<file path="config.mk">
export PLATFORM = ihp-sg13g2
export DESIGN_NAME = crc16_fault_sequencer
export DESIGN_NICKNAME = d
export VERILOG_FILES = /design/src/rtl/crc16_fault_sequencer.sv
export SDC_FILE = /design/constraint.sdc
export NUM_CORES = 1
export LEC_CHECK = 0
export BUFFER_PORTS_ARGS = -buffer_cell sg13g2_buf_2
export CORE_MARGIN = 20
export CORE_UTILIZATION = 40
export DETAILED_ROUTE_END_ITERATION = 7
export GPL_TIMING_DRIVEN = 0
export HOLD_SLACK_MARGIN = 0.12
export PLACE_DENSITY = 0.62
export SETUP_SLACK_MARGIN = 0.1
export SYNTH_ARGS = -nofsm -noshare
export SYNTH_HDL_FRONTEND = slang
export SYNTH_SLANG_ARGS = --single-unit
export TNS_END_PERCENT = 50
</file>
<file path="constraint.sdc">
create_clock -name clk -period 1.3 [get_ports clk]
set_input_delay 0.13 -clock clk [delete_from_list [all_inputs] [get_ports clk]]
set_output_delay 0.13 -clock clk [all_outputs]
set_load 0.1 [all_outputs]
</file>
<file path="src/rtl/crc16_fault_sequencer.sv">
// ----------------------------------------------------------------------------
// crc16_fault_sequencer
//
// Purpose:
//   Hardware fault-sweep controller that sits directly upstream of the
//   crc16_parallel_fault stage. One start request runs a fault-free golden
//   trial followed by 32 faulty trials (stuck-at-0 then stuck-at-1 on each of
//   the 16 data bits, bit 0 first). Each trial clears the CRC stage, pulses
//   enable with the latched pattern and the trial's fault mask/value, waits
//   WAIT_CYCLES, samples crc_out and compares it against the golden CRC.
//   One result is reported per faulty trial along with a running count of
//   detected faults.
//
// Parameters:
//   WAIT_CYCLES     cycles between the enable pulse and the crc_out sample (1-15)
//
// Ports:
//   clk             single clock, rising edge
//   reset           synchronous, active-low (0 = reset)
//   start           one-cycle sweep request, ignored while busy
//   pattern         test word, latched on the accepted start
//   crc_clear       synchronous clear to the CRC stage
//   crc_enable      CRC stage enable, one cycle per trial
//   crc_data        CRC stage data_in
//   fault_mask      CRC stage fault_mask
//   fault_value     CRC stage fault_value
//   crc_out         CRC result from the stage
//   busy            high from the cycle after an accepted start through DONE
//   done            one-cycle pulse at sweep end
//   result_valid    one-cycle pulse per faulty trial
//   result_bit      faulted bit index of the reported trial
//   result_type     0 = stuck-at-0, 1 = stuck-at-1
//   result_crc      crc_out sampled for the reported trial
//   result_detected result_crc differs from golden_crc
//   golden_crc      CRC from the fault-free trial
//   detect_count    number of detected faults in this sweep (0-32)
// ----------------------------------------------------------------------------
module crc16_fault_sequencer #(
    parameter int WAIT_CYCLES = 2
) (
    input  logic        clk,
    input  logic        reset,
    input  logic        start,
    input  logic [15:0] pattern,
    output logic        crc_clear,
    output logic        crc_enable,
    output logic [15:0] crc_data,
    output logic [15:0] fault_mask,
    output logic [15:0] fault_value,
    input  logic [15:0] crc_out,
    output logic        busy,
    output logic        done,
    output logic        result_valid,
    output logic [3:0]  result_bit,
    output logic        result_type,
    output logic [15:0] result_crc,
    output logic        result_detected,
    output logic [15:0] golden_crc,
    output logic [5:0]  detect_count
);

    typedef enum logic [2:0] {
        S_IDLE,
        S_CLEAR,
        S_LOAD,
        S_WAIT,
        S_CAPTURE,
        S_NEXT,
        S_DONE
    } state_t;

    localparam logic [3:0] WAIT_LOAD  = 4'(WAIT_CYCLES - 1);
    localparam logic [5:0] LAST_TRIAL = 6'd32;

    state_t      state;
    state_t      next_state;

    logic [15:0] pattern_q;
    logic [5:0]  trial;
    logic [3:0]  wait_cnt;

    logic [15:0] golden_crc_q;
    logic        result_valid_q;
    logic [3:0]  result_bit_q;
    logic        result_type_q;
    logic [15:0] result_crc_q;
    logic        result_detected_q;
    logic [5:0]  detect_count_q;

    logic [4:0]  fault_idx;
    logic [3:0]  fault_bit;
    logic        fault_type;
    logic [15:0] fault_onehot;
    logic        fault_active;
    logic        crc_differs;

    // Trial k (1..32) maps to fault index k-1: bit = index>>1, type = index&1.
    // Only the low five bits of the trial are used; trial 32 wraps to 0 and
    // the subtraction brings it back to 31 (bit 15, stuck-at-1). Trial 0 is
    // the golden run and is excluded through fault_active below.
    assign fault_idx    = trial[4:0] - 5'd1;
    assign fault_bit    = fault_idx[4:1];
    assign fault_type   = fault_idx[0];
    assign fault_onehot = 16'd1 << fault_bit;
    assign fault_active = (trial != 6'd0) &&
                          ((state == S_LOAD) || (state == S_WAIT) || (state == S_CAPTURE));
    assign crc_differs  = (crc_out != golden_crc_q);

    // State register; reset returns to IDLE which decodes to all-zero outputs.
    always_ff @(posedge clk) begin
        if (!reset) begin
            state <= S_IDLE;
        end else begin
            state <= next_state;
        end
    end

    // Next-state and Moore output decode. The fault mask/value are held for
    // the whole LOAD..CAPTURE window so the stage sees a stable fault while
    // its result settles, and drop back to zero in NEXT.
    always_comb begin
        next_state  = state;
        crc_clear   = 1'b0;
        crc_enable  = 1'b0;
        crc_data    = 16'd0;
        done        = 1'b0;
        busy        = (state != S_IDLE);
        fault_mask  = fault_active ? fault_onehot : 16'd0;
        fault_value = (fault_active && fault_type) ? fault_onehot : 16'd0;

        case (state)
            S_IDLE: begin
                if (start) begin
                    next_state = S_CLEAR;
                end
            end
            S_CLEAR: begin
                crc_clear  = 1'b1;
                next_state = S_LOAD;
            end
            S_LOAD: begin
                crc_enable = 1'b1;
                crc_data   = pattern_q;
                next_state = S_WAIT;
            end
            S_WAIT: begin
                if (wait_cnt == 4'd0) begin
                    next_state = S_CAPTURE;
                end
            end
            S_CAPTURE: begin
                next_state = S_NEXT;
            end
            S_NEXT: begin
                next_state = (trial == LAST_TRIAL) ? S_DONE : S_CLEAR;
            end
            S_DONE: begin
                done       = 1'b1;
                next_state = S_IDLE;
            end
            default: begin
                next_state = S_IDLE;
            end
        endcase
    end

    // Datapath: pattern latch, trial index, wait counter and result capture.
    // The wait counter is loaded in LOAD so WAIT lasts exactly WAIT_CYCLES
    // cycles. Results land at the end of CAPTURE so result_valid and the
    // updated detect_count are both visible in the NEXT cycle. Golden CRC
    // and results persist after DONE; only detect_count is cleared on start.
    always_ff @(posedge clk) begin
        if (!reset) begin
            pattern_q         <= 16'd0;
            trial             <= 6'd0;
            wait_cnt          <= 4'd0;
            golden_crc_q      <= 16'd0;
            result_valid_q    <= 1'b0;
            result_bit_q      <= 4'd0;
            result_type_q     <= 1'b0;
            result_crc_q      <= 16'd0;
            result_detected_q <= 1'b0;
            detect_count_q    <= 6'd0;
        end else begin
            result_valid_q <= 1'b0;
            case (state)
                S_IDLE: begin
                    if (start) begin
                        pattern_q      <= pattern;
                        trial          <= 6'd0;
                        detect_count_q <= 6'd0;
                    end
                end
                S_LOAD: begin
                    wait_cnt <= WAIT_LOAD;
                end
                S_WAIT: begin
                    if (wait_cnt != 4'd0) begin
                        wait_cnt <= wait_cnt - 4'd1;
                    end
                end
                S_CAPTURE: begin
                    if (trial == 6'd0) begin
                        golden_crc_q <= crc_out;
                    end else begin
                        result_valid_q    <= 1'b1;
                        result_bit_q      <= fault_bit;
                        result_type_q     <= fault_type;
                        result_crc_q      <= crc_out;
                        result_detected_q <= crc_differs;
                        if (crc_differs) begin
                            detect_count_q <= detect_count_q + 6'd1;
                        end
                    end
                end
                S_NEXT: begin
                    if (trial != LAST_TRIAL) begin
                        trial <= trial + 6'd1;
                    end
                end
                default: begin
                end
            endcase
        end
    end

    assign golden_crc      = golden_crc_q;
    assign result_valid    = result_valid_q;
    assign result_bit      = result_bit_q;
    assign result_type     = result_type_q;
    assign result_crc      = result_crc_q;
    assign result_detected = result_detected_q;
    assign detect_count    = detect_count_q;

endmodule

</file>
* Word level (Yosys, flattened, before mapping)
Index checks and enable logic that the tools add are counted.
** Operators by class
- Add/sub/neg operators :: 4
- Equal/unequal tests :: 15
- Shifts and indexed selects :: 1
- Mux-type cells :: 19
- Bitwise operators :: 1
- Reductions and logical operators :: 21
** Operator list (number)
- 16-bit 2-to-1 mux :: 3
- 6-bit 2-to-1 mux :: 4
- 6-bit one-hot mux with 2 select lines :: 2
- 3-bit one-hot mux with 6 select lines :: 1
- 16-bit != test :: 1
- 1-bit by 4-bit left shift with 16-bit output (first input constant) :: 1
- 6-bit by 1-bit adder with 6-bit output (second input constant) :: 2
- 2-bit AND reduction :: 6
- 3-bit == test (second input constant) :: 3
- 3-bit 2-to-1 mux :: 3
- 2-bit != test (second input constant) :: 4
- 4-bit one-hot mux with 2 select lines :: 1
- 3-bit by 2-bit == test with 1-bit output (second input constant) :: 2
- 6-bit == test (second input constant) :: 1
- 6-bit zero test :: 1
- 6-bit != test (second input constant) :: 1
- 2-bit nonzero test :: 3
- 6-bit nonzero test :: 1
- 5-bit by 1-bit subtractor with 5-bit output (second input constant) :: 1
- 4-bit zero test :: 1
- 1-bit 2-to-1 mux :: 4
- 4-bit 2-to-1 mux :: 1
- 2-bit by 1-bit != test with 1-bit output (second input constant) :: 2
- 4-bit AND reduction :: 1
- 9 further kinds :: 11
** Storage, ports and cells
- Register bits after elaboration :: 74
- Bits of input ports :: 35

* Logic depth before layout (Yosys ltp)
Gate-level depths: netlist of the first run.
- Depth after elaboration :: 6
- Mapped depth :: 9
- Depth with buffers taken out :: 5

* Least setup slack after synthesis of the first run
OpenSTA, ideal clock, no wires.
- Path kind :: register to output
- Start point :: reg trial[0]
- End point :: out fault_value[14]
- Arrival :: 1.595 ns
- Data required time :: 1.170 ns
- Path slack :: -0.425 ns
- Stages on the path, launching flop included :: 5
- Buffers on the path :: 1
- Path through :: dfrbpq_1 -> buf_16 -> xor2_1 -> nand3_1 -> nor3_1
** Between the ends
- Cells in the longest elaborated chain, start to end :: 4
- Elaborated cells between the ends (all ways) :: 6
** Ends and longest elaborated chain
- start: declaration :: RTL line 79 : logic [5:0] trial;
- start signal: assignment :: RTL line 218 : trial <= trial + 6'd1;
- parallel branches: the longest is 3 deep, another holds 5-bit by 1-bit subtractor with 5-bit output
- 16-bit 2-to-1 mux (*) :: RTL line 129 : fault_value = (fault_active && fault_type) ? fault_onehot : 16'd0;
- end: declaration :: RTL line 49 : output logic [15:0] fault_value,
Every way passes the cells marked *.

* Worst setup path after layout of the first run
- Start point :: reg trial[0]
- End point :: reg state[1]
** Between the ends
- Cells in the longest elaborated chain, start to end :: 3
** Ends and longest elaborated chain
- 6-bit == test :: RTL line 155 : next_state = (trial == LAST_TRIAL) ? S_DONE : S_CLEAR;
- 3-bit 2-to-1 mux :: RTL line 155
- 3-bit one-hot mux with 6 select lines :: RTL line 131 : case (state)
- end signal: assignment :: RTL line 114 : state <= next_state;
- end: declaration :: RTL line 75 : state_t state;
Every way passes these cells.
A chain may end at the register's enable or synchronous reset.

==> results of run 1 <==
==> synth_stat cells, types with 2 or more instances <==
| library cell | instances |
|---|---|
| sg13g2_dfrbpq_1 | 74 |
| sg13g2_nor2_1 | 51 |
| sg13g2_nand2_1 | 46 |
| sg13g2_a21oi_1 | 44 |
| sg13g2_and2_1 | 44 |
| sg13g2_nand3_1 | 30 |
| sg13g2_nand2b_1 | 24 |
| sg13g2_mux2_1 | 19 |
| sg13g2_xnor2_1 | 19 |
| sg13g2_o21ai_1 | 17 |
| sg13g2_buf_1 | 14 |
| sg13g2_buf_2 | 14 |
| sg13g2_nand4_1 | 13 |
| sg13g2_inv_1 | 11 |
| sg13g2_nand3b_1 | 8 |
| sg13g2_nor3_1 | 8 |
| sg13g2_buf_4 | 6 |
| sg13g2_nor2b_1 | 6 |
| sg13g2_a221oi_1 | 4 |
| sg13g2_buf_8 | 4 |
| sg13g2_nor4_1 | 4 |
| sg13g2_or2_1 | 4 |
| sg13g2_or4_1 | 4 |
| sg13g2_and3_1 | 3 |
| sg13g2_nand2_2 | 3 |
| sg13g2_a21oi_2 | 2 |
| sg13g2_a22oi_1 | 2 |
| sg13g2_nor4_2 | 2 |
==> metal layers <==
metal | track usage | wire length, µm | part of all wire
Metal2 | 0.2490 | 12720 | 0.54
Metal3 | 0.1397 | 9383 | 0.40
Metal4 | 0.0008590 | 1522 | 0.064
Metal5 | 0 | 1 | 0.000042
==> what timing repair did <==
action / CTS / global route
endpoints found under the setup margin: 123 / 124
hold buffers: 34 / 0
gates resized for setup: 213 / 72
endpoints found under the hold margin: 51 / 0
pin swaps: 31 / 38
setup buffers: 60 / 15
==> report_power, final <==
| group | switching [W] | internal (W) |
|---|---|---|
| Clock | 0.000671 | 0.00101 |
| Sequential | 0.0000452 | 0.00322 |
| Combinational | 0.000758 | 0.000802 |
==> flip-flops by register name, indices dropped and copies added (netlist names) <==
| name | cells |
|---|---|
| result_bit | 4 |
| trial | 6 |
| detect_count | 6 |
| result_crc | 16 |
| pattern_q | 16 |
| result_type | 1 |
| wait_cnt | 4 |
| result_valid | 1 |
| state | 3 |
| golden_crc | 16 |
| result_detected | 1 |
==> area by class of cell <==
| type | instances | share of cell area |
|---|---|---|
| plain buffers | 39 | 0.05755 |
| clock buffers | 25 | 0.03304 |
| clock inverters | 6 | 0.002398 |
| inverters | 12 | 0.005062 |
| multi-input cells | 358 | 0.2805 |
| flip-flops and latches | 74 | 0.2674 |
| tie cells | 74 | 0.03943 |
| repair buffers | 271 | 0.3146 |
==> worst min-delay path by stage <==
stage / end / slack (ns)
after detailed placement: pattern_q[2]$_SDFFE_PN0P_ / 0.29
after floorplan: result_crc[0]$_SDFFE_PN0P_ / 0.24
after global routing: detect_count[2]$_SDFFE_PN0P_ / 0.21
final: state[1]$_SDFFE_PN0P_ / 0.21
after CTS: state[2]$_SDFFE_PN0P_ / 0.20
after global placement: wait_cnt[3]$_SDFFE_PN0P_ / 0.28
==> kinds of logic after synthesis <==
logic type | after synthesis | share of synthesized area
and+or+nand+nor | 250 | 0.2889
buffers and inverters | 51 | 0.06815
AOI/OAI and AO/OA | 69 | 0.08636
xor gates and xnor gates | 20 | 0.03786
DFF | 74 | 0.4728
muxes | 19 | 0.04496
other | 1 | 0.0009465
==> per-stage QoR <==
stage,setup TNS [ns],instances,setup slack (ns),hold slack (ns),util
after floorplan,-3.664,557,-0.1226,0.2358,-
after global placement,-5.274,687,-0.1803,0.2810,0.5211
after detailed placement,-38.46,719,-0.5095,0.2893,0.5338
after CTS,-26.21,844,-0.3936,0.1954,0.7068
after global routing,-46.72,859,-0.5987,0.2147,0.7447
final,-38.14,859,-0.5107,0.2138,0.7447
==> critical path, stage by stage (launching register included) <==
cell	delay, ns
sg13g2_dfrbpq_2	0.20
sg13g2_buf_16	0.08
sg13g2_buf_16	0.07
sg13g2_nor4_2	0.22
sg13g2_buf_8	0.14
sg13g2_buf_16	0.07
sg13g2_and2_2	0.11
sg13g2_buf_1	0.07
sg13g2_buf_1	0.06
sg13g2_buf_1	0.07
sg13g2_buf_2	0.08
sg13g2_buf_2	0.07
sg13g2_buf_2	0.07
sg13g2_buf_2	0.08
sg13g2_buf_8	0.07
sg13g2_buf_8	0.06
sg13g2_a21oi_2	0.05
sg13g2_nor4_2	0.11
==> qor.yml, run 1 <==
synth.cell_area_mm2: 0.007668
total_wire_length_after_detailed_routing_mm: 23.62
via_per_inst: 5.504
path_max_fanout: 3
cp-end-kind: "flop"
cts.clk_slew.worst_paths_ns: 0.04
worstSetupStartpoint: "trial[0]$_SDFFE_PN0P_"
cts_tree: "built"
synth.yosys.warnings: 1
detail_route.iter0.violations: 279
portBuffers: 130
worstRegToRegCells: 17
firstDrtPassIters: 4
grt_antenna_before_repair: 0
finalClockSkew_ns: 0.006291
grtUsageTotal: 0.09421
setup.worst_path.start_class: "flop"
dpl-instance-area_mm2: 0.009763
power.static_leakage_nw: 454.7
die_y_extent_um: 178.5
max_freq_mhz: 552.3
timing.rr.start: "trial[0]$_SDFFE_PN0P_"
grt_setup_unrepaired: "true"
yosysTopAreaCell: "sg13g2_dfrbpq_1"
critPathRequiredTime_ns: 1.50
well_tap_cell_count: 0
post_drt_wl_per_cell_um: 27.50
final_common_cell: "sg13g2_buf_2"
drive_above_1_share: 0.3877
slew_viol_final: 0
ant_nets: 0
synth-main-ff-cell: "sg13g2_dfrbpq_1"
mostFrequentLayoutCells: "109 x sg13g2_buf_2, 86 x sg13g2_buf_8, 74 x sg13g2_tiehi"
synth.yosys.seq_area_share: 0.4728
grt_first_pass_wirelength_mm: 33.36
area.sequential_mm2: 0.003642
vias: 4728
drc_markers: 0
critical_path_sink: "state[1]$_SDFFE_PN0P_"
synthCells: 484
period_needed_ns: 1.811
ant_diodes: 0
synth_seq_cells: 74
setup_ws_ns: -0.5107
areaGrowthSynthToFinish_pct: 77.64
violations: "fanout limit, setup timing"
filler_cell_count: 750
die-area_mm2: 0.03184
worst-endpoint-arrival_ns: 2.01
worst_skew_pair.late_latency_ns: 0.33
timing.slew.headroom: 0.8219
tritoncts.num_buffers: 17
hold_path_stages: 4
capturing_point_of_the_worst_reg2reg_path: "state[1]$_SDFFE_PN0P_"
cts.root.buffer_cell: "sg13g2_buf_4"
rows: 35
design.final.nets: 882
class_of_the_most_critical_setup_path: "reg2reg"
multi_input_comb_area_mm2: 0.003821
start_util: 0.4192
numClockSinks: 74
maximum_buffer_depth_of_the_clock_tree: 2
grt_max_degree: 17
pin_count: 132
cts_htree_levels: 4
grt_overflow: 0
status: "finished with violations"
final-hold-violation-count: 0
cap_viol_max_count: 0
worst-r2r-setup-slack_ns: -0.51
ir_worst_vdd_mv: 8.005
dp_hpwl_mm: 15.44
synthDistinctLibCells: 32
routabilityCongestion: 0.5510
die_width_um: 178.5
grt_pass1_vias: 4694
sum_of_internal_switching_and_leakage_power_w: 0.006505
synth_top_area_frac: 0.4728
final_std_cell_area_no_fill_mm2: 0.01362
hold_path.startpoint: "reset"
core-area_mm2: 0.01829
number_of_max_fanout_violations_in_the_final_report: 1
powerDensity_mw_per_mm2: 477.6
post_synth.cell_area_avg_um2: 15.84
layout_worst_path_cycle_share: 1.393
netlist_top_cells_area: "sg13g2_dfrbpq_1 47%, sg13g2_a21oi_1 5.2%, sg13g2_and2_1 5.2%"
worstMarginPinSlew_ns: 0.4465
setup_viol_count_final: 121
worstHoldPathType: "in2reg"
(Power assumes the default switching activity.)
==> run 2, diff against run 1 <==
--- a/config.mk
+++ b/config.mk
@@ -6,6 +6,7 @@
 export NUM_CORES = 1
 export LEC_CHECK = 0
 export BUFFER_PORTS_ARGS = -buffer_cell sg13g2_buf_2
+export CORE_ASPECT_RATIO = 0.8
 export CORE_MARGIN = 20
 export CORE_UTILIZATION = 40
 export DETAILED_ROUTE_END_ITERATION = 7
==> run 2 against run 1 <==
  * The flow still finishes with violations (fanout limit, setup timing)
  * Global-route usage grew 0.57 points
  * Critical path depth grew 1
  * Routed wire length grew 9.1%
  * Power grew 16%
  * Core utilization grew 0.27 points
  * Die area grew 0.22%
  * Critical endpoint is now result_bit[0]$_SDFFE_PN0P_
  * First-iteration DRC count shrank 3.9%
  * Critical path type unchanged
  * Sequential share of layout area shrank 0.66 points
  * Worst setup slack lost 0.031 ns
  * Sequential power is essentially flat
==> qor.yml, run 2 (synthesized netlist as in run 1, its figures left out) <==
status: "finished with violations"
violations: "fanout limit, setup timing"
final-hold-violation-count: 0  # unchanged
pin_count: 132  # unchanged
drive_above_1_share: 0.3431  # -0.04451
tritoncts.num_buffers: 17  # unchanged
worst-r2r-setup-slack_ns: -0.54  # -0.03 ns
filler_cell_count: 736  # -1.9%
cts_htree_levels: 4  # unchanged
ir_worst_vdd_mv: 18.26  # +130%
worstRegToRegCells: 18  # +1
finalClockSkew_ns: 0.01263  # +0.006341 ns
ant_nets: 0  # unchanged
firstDrtPassIters: 4  # unchanged
design.final.nets: 905  # +2.6%
power.static_leakage_nw: 468.6  # +3.0%
post_drt_wl_per_cell_um: 29.20  # +6.2%
cts.root.buffer_cell: "sg13g2_buf_8"
areaGrowthSynthToFinish_pct: 82.25
detail_route.iter0.violations: 268  # -3.9%
well_tap_cell_count: 0  # unchanged
numClockSinks: 74  # unchanged
timing.rr.start: "trial[0]$_SDFFE_PN0P_"
period_needed_ns: 1.842  # +0.03133 ns
setup_viol_count_final: 111  # -8.3%
grtUsageTotal: 0.09988  # +0.005672
die_width_um: 194.8  # +9.2%
final_std_cell_area_no_fill_mm2: 0.01397  # +2.6%
min_to: "golden_crc[3]$_SDFFE_PN0P_"
capturing_point_of_the_worst_reg2reg_path: "result_bit[0]$_SDFFE_PN0P_"
drc_markers: 0  # unchanged
via_per_inst: 5.556  # +0.94%
hold_path_stages: 3  # -1
start_util: 0.4101  # -0.009114
setup_ws_ns: -0.5420  # -0.03133 ns
cp-end-kind: "flop"
layout_worst_path_cycle_share: 1.417  # +0.02410
grt_overflow: 0  # unchanged
grt_setup_unrepaired: "true"
grt_max_degree: 17  # unchanged
max_freq_mhz: 542.9  # -1.7%
total_wire_length_after_detailed_routing_mm: 25.78  # +9.1%
ant_diodes: 0  # unchanged
die_y_extent_um: 163.8  # -8.2%
dpl_worst_slack_ns: -0.4998  # +0.009765 ns
rows: 32  # -8.6%
worstHoldPathType: "in2reg"
worstMarginPinSlew_ns: 0.4151  # -0.03135 ns
cts.clk_slew.worst_paths_ns: 0.03  # about the same
mostFrequentLayoutCells: "102 x sg13g2_buf_2, 99 x sg13g2_buf_1, 74 x sg13g2_buf_8, 74 x sg13g2_tiehi, 64 x sg13g2_dfrbpq_1"
cts_tree: "built"
powerDensity_mw_per_mm2: 541.9  # +13%
maximum_buffer_depth_of_the_clock_tree: 2  # unchanged
critPathRequiredTime_ns: 1.47  # -0.03 ns
cap_viol_max_count: 0  # unchanged
grt_antenna_before_repair: 0  # unchanged
path_max_fanout: 5  # +2
number_of_max_fanout_violations_in_the_final_report: 1  # unchanged
grt_first_pass_wirelength_mm: 35.63  # +6.8%
portBuffers: 130  # unchanged
slew_viol_final: 0  # unchanged
hold_path.startpoint: "crc_out[3]"
routabilityCongestion: 0.5519  # +0.16%
die-area_mm2: 0.03191  # +0.22%
worst_skew_pair.late_latency_ns: 0.30  # -0.03 ns
dp_hpwl_mm: 15.70  # +1.7%
grt_pass1_vias: 4864  # +3.6%
class_of_the_most_critical_setup_path: "reg2reg"
core-area_mm2: 0.01870  # +2.2%
final_common_cell: "sg13g2_buf_2"
worst-endpoint-arrival_ns: 2.01  # about the same
timing.slew.headroom: 0.8344  # +0.01250
vias: 4906  # +3.8%
dpl-instance-area_mm2: 0.009763  # unchanged
setup.worst_path.start_class: "flop"
==> run 2: cell types whose count changed in the layout (fill, tap and decap cells not counted), sizes merged <==
cell         change
dlygate4sd3      +4
buf             +20
==> run 2: worst max-delay path by stage <==
stage                                   endpoint                        from  slack, ns  cells past startpoint
global route                     fault_value[12]       trial[3]$_SDFFE_PN0P_      -0.64                     11
detailed placement               fault_value[10]       trial[0]$_SDFFE_PN0P_      -0.50                     10
floorplan           detect_count[2]$_SDFFE_PN0P_  golden_crc[6]$_SDFFE_PN0P_      -0.12                      6
global placement                   fault_mask[6]       trial[0]$_SDFFE_PN0P_      -0.17                      7
finish                result_bit[0]$_SDFFE_PN0P_       trial[0]$_SDFFE_PN0P_      -0.54                     18
CTS                              fault_value[10]       trial[0]$_SDFFE_PN0P_      -0.39                     10
==> run 2: layout make-up <==
class / instances / area (µm²) / share of cell area
Timing Repair Buffer: 294 / 4358 / 0.3119
Inverter: 12 / 68.95 / 0.004934
Tie cell: 74 / 537.1 / 0.03843
Clock inverter: 6 / 32.66 / 0.002337
Multi-Input combinational cell: 358 / 3750 / 0.2684
Clock buffer: 26 / 814.7 / 0.05830
Buffer: 39 / 769.3 / 0.05505
Sequential cell: 74 / 3643 / 0.2607
==> run 2: what timing repair did <==
item,in CTS,in global routing
setup buffers,71,23
pin swaps,35,29
setup endpoints to repair,123,116
gates resized for setup,213,40
endpoints found under the hold margin,39,1
hold buffers,37,1
==> run 2: per-layer routing <==
layer	up-vias	global-route usage	wire (µm)
Metal5	-	0	19
Metal4	4	0.001007	1150
Metal3	183	0.1508	10450
Metal2	2313	0.2630	14160
Metal1	2406	-	-
==> run 2: stage by stage <==
stage | setup TNS (ns) | std cells | power [W] | hold slack, ns | utilization
after CTS | -20.98 | 859 | 0.007485 | 0.1207 | 0.7155
after global placement | -5.003 | 687 | 0.004132 | 0.2829 | 0.5098
after floorplan | -3.664 | 557 | 0.003926 | 0.2358 | -
final | -32.03 | 883 | 0.007573 | 0.1356 | 0.7475
after detailed placement | -38.04 | 719 | 0.004185 | 0.2831 | 0.5222
after global routing | -41.06 | 883 | 0.007784 | 0.1300 | 0.7475
==> run 2: where the power goes <==
group          internal, W  switching [W]  total [W]
Combinational     0.000783       0.000763    0.00155
Clock              0.00193       0.000824    0.00276
Sequential         0.00322      0.0000474    0.00327
Total              0.00594        0.00163    0.00757
==> run 2: worst max-delay path, cell delays in order, from the launching register on <==
cell	delay (ns)
sg13g2_dfrbpq_2	0.20
sg13g2_buf_16	0.08
sg13g2_buf_16	0.06
sg13g2_buf_8	0.06
sg13g2_buf_8	0.06
sg13g2_xor2_1	0.23
sg13g2_buf_1	0.15
sg13g2_buf_2	0.09
sg13g2_buf_2	0.08
sg13g2_buf_1	0.06
sg13g2_buf_1	0.07
sg13g2_buf_1	0.07
sg13g2_buf_1	0.06
sg13g2_buf_1	0.06
sg13g2_buf_1	0.06
sg13g2_buf_1	0.06
sg13g2_buf_1	0.07
sg13g2_nand2b_1	0.09
sg13g2_a21oi_1	0.08
==> run 3, diff against run 2 <==
--- a/config.mk
+++ b/config.mk
@@ -9,6 +9,7 @@
 export CORE_ASPECT_RATIO = 0.8
 export CORE_MARGIN = 20
 export CORE_UTILIZATION = 40
+export CTS_BUF_LIST = sg13g2_buf_8
 export DETAILED_ROUTE_END_ITERATION = 7
 export GPL_TIMING_DRIVEN = 0
 export HOLD_SLACK_MARGIN = 0.12
==> run 3 against run 2 <==
  * The flow still finishes with violations (fanout limit, setup timing)
  * Combinational power is essentially flat
  * Sequential power is essentially flat
  * Non-clock buffer count shrank 16
  * Register-to-register slack gained 0.13 ns
==> qor.yml, run 3 (synthesized netlist as in run 1, its figures left out) <==
final-hold-violation-count: 0  # unchanged
wl_metal2_mm: 13.26  # -6.3%
sum_of_internal_switching_and_leakage_power_w: 0.006469  # -15%
wl_metal3_mm: 10.26  # -1.8%
internal_power_w: 0.004983  # -16%
highest-signal-layer: "Metal5"
start_util: 0.4101  # unchanged
grt_antenna_before_repair: 0  # unchanged
multi_input_comb_area_mm2: 0.003754  # about the same
cts_tree: "built"
worst_path_largest_cell_delay_ns: 0.21  # -0.02 ns
grtUsageTotal: 0.09807  # -0.001814
hold_path_stages: 3  # unchanged
layout_worst_path_cycle_share: 1.317  # -0.09961
worst_skew_pair.late_latency_ns: 0.23  # -0.07 ns
sequentialPowerShare: 0.505  # +0.073
ir_worst_vdd_mv: 4.877  # -73%
power.switching_fraction: 0.2296  # +0.01386
mostFrequentLayoutCells: "104 x sg13g2_buf_2, 91 x sg13g2_buf_8, 75 x sg13g2_buf_1"
setup_ws_ns: -0.4125  # +0.1295 ns
ant_nets: 0  # unchanged
via_per_inst: 5.623  # +1.2%
pin_count: 132  # unchanged
die_width_um: 194.8  # unchanged
filler_cell_count: 759  # +3.1%
worst-endpoint-arrival_ns: 1.58  # -0.43 ns
violations: "fanout limit, setup timing"
rows: 32  # unchanged
post_drt_wl_per_cell_um: 28.99  # -0.71%
grt_overflow: 0  # unchanged
routabilityCongestion: 0.5519  # unchanged
final_common_cell: "sg13g2_buf_2"
drc_markers: 0  # unchanged
hold_path.startpoint: "reset"
worstHoldPathType: "in2reg"
crit_chain: "buf_8, buf_16, nor4_2, buf_8, buf_16, and2_2, o21ai_1, buf_4, nor2_2, buf_8"
cts.root.buffer_cell: "sg13g2_buf_8"
power.combinational.fraction: 0.237  # +0.033
die-area_mm2: 0.03191  # unchanged
clock_power_share: 0.258  # -0.106
grt_first_pass_wirelength_mm: 35.08  # -1.6%
portBuffers: 130  # unchanged
drive_above_1_share: 0.3564  # +0.01325
core-area_mm2: 0.01870  # unchanged
tritoncts.num_buffers: 17  # unchanged
timing.rr.start: "trial[3]$_SDFFE_PN0P_"
cap_viol_max_count: 0  # unchanged
max_freq_mhz: 583.9  # +7.6%
setup_viol_count_final: 103  # -7.2%
cp_common_cell: "sg13g2_buf_8"
critPathRequiredTime_ns: 1.17  # -0.30 ns
total_wire_length_after_detailed_routing_mm: 25.13  # -2.5%
grt_setup_unrepaired: "true"
cts.clk_slew.worst_paths_ns: 0.03  # about the same
period_needed_ns: 1.713  # -0.1295 ns
areaGrowthSynthToFinish_pct: 75.34
finalClockSkew_ns: 0.003523  # -0.009109 ns
ant_diodes: 0  # unchanged
place.detailed.instances: 719  # unchanged
grt_max_degree: 17  # unchanged
numClockSinks: 74  # unchanged
detail_route.iter0.violations: 290  # +8.2%
slew_viol_final: 0  # unchanged
dp_hpwl_mm: 15.70  # unchanged
cts_htree_levels: 4  # unchanged
power.static_leakage_nw: 491.7  # +4.9%
path_max_fanout: 7  # +2
worstRegToRegCells: 15  # -3
cp-end-kind: "output port"
vias: 4875  # -0.63%
firstDrtPassIters: 4  # unchanged
area.sequential_mm2: 0.003643  # unchanged
dr_wl_metal4_mm: 1.575  # +37%
worstMarginPinSlew_ns: 0.4477  # +0.03257 ns
finish.cell_count_without_fillers: 867  # -1.8%
dpl_worst_slack_ns: -0.4998  # unchanged
worst_hold_slack_ns: 0.1599  # +0.02430 ns
status: "finished with violations"
well_tap_cell_count: 0  # unchanged
number_of_max_fanout_violations_in_the_final_report: 1  # unchanged
timing.slew.headroom: 0.8214  # -0.01299
grt_pass1_vias: 4768  # -2.0%
setup.worst_path.start_class: "flop"
class_of_the_most_critical_setup_path: "reg2out"
critPathSlowestCell: "sg13g2_nor4_2"
worstSetupStartpoint: "trial[3]$_SDFFE_PN0P_"
maximum_buffer_depth_of_the_clock_tree: 2  # unchanged
powerDensity_mw_per_mm2: 481.2  # -11%
die_y_extent_um: 163.8  # unchanged
p_switching_w: 0.001485  # -9.1%
design.final.nets: 889  # -1.8%
[run 3: cell types whose count changed in the layout (fill, tap and decap cells not counted), sizes merged]
cell and change:
inv +9, buf -19, dlygate4sd3 -6
[run 3: worst max-delay path, delay by kind of cell (launching register included)]
kind            cells  cell delay (ns)
compound gates      1             0.11
buf+inv             6             0.63
flops               1             0.18
simple gates        3             0.42
[run 3: final cells by class]
cell class,count,area share
Buffer,39,0.05735
Clock buffer,17,0.02982
Clock inverter,15,0.006073
Inverter,12,0.004993
Multi-Input combinational cell,358,0.2792
Sequential cell,74,0.2710
Tie cell,74,0.03995
Timing Repair Buffer,278,0.3116
[run 3: per-stage QoR]
step | util | area, µm² | setup TNS (ns)
floorplan | - | 8352 | -3.664
global placement | 0.5098 | 9531 | -5.003
detailed placement | 0.5222 | 9763 | -38.04
CTS | 0.6759 | 12640 | -19.15
finish | 0.7191 | 13440 | -23.64
global route | 0.7191 | 13440 | -32.69
[run 3: worst paths after layout]
kind | endpoint | slack [ns]
setup reg to reg | state[1]$_SDFFE_PN0P_ | -0.41
hold reg to reg | wait_cnt[3]$_SDFFE_PN0P_ | 0.29
hold / removal | result_type$_SDFFE_PN0P_ | 0.16
setup / recovery | fault_value[12] | -0.41
[run 3: power by group through the flow]
| stage | Combinational, W | Sequential (W) | Clock [W] |
|---|---|---|---|
| 2_1_floorplan | 0.000520 | 0.00341 | 0 |
| 4_1_cts | 0.00135 | 0.00326 | 0.00168 |
| 6_report | 0.00153 | 0.00327 | 0.00167 |
| 3_3_place_gp | 0.000844 | 0.00329 | 0 |
| 5_1_grt | 0.00160 | 0.00327 | 0.00180 |
| 3_5_place_dp | 0.000892 | 0.00329 | 0 |
[run 3: what timing repair did]
| action | 4_1_cts | 5_1_grt |
|---|---|---|
| setup buffers | 61 | 23 |
| gates resized for setup | 188 | 68 |
| hold buffers | 30 | 2 |
| endpoints found under the setup margin | 123 | 121 |
| cloned | 0 | 0 |
| pin swaps | 31 | 44 |
| endpoints found under the hold margin | 30 | 2 |
[run 3: layer usage]
layer / global-route usage / up-vias
Metal1: - / 2373
Metal2: 0.2595 / 2283
Metal4: 0.0002879 / 5
Metal5: 0 / -
Metal3: 0.1476 / 214
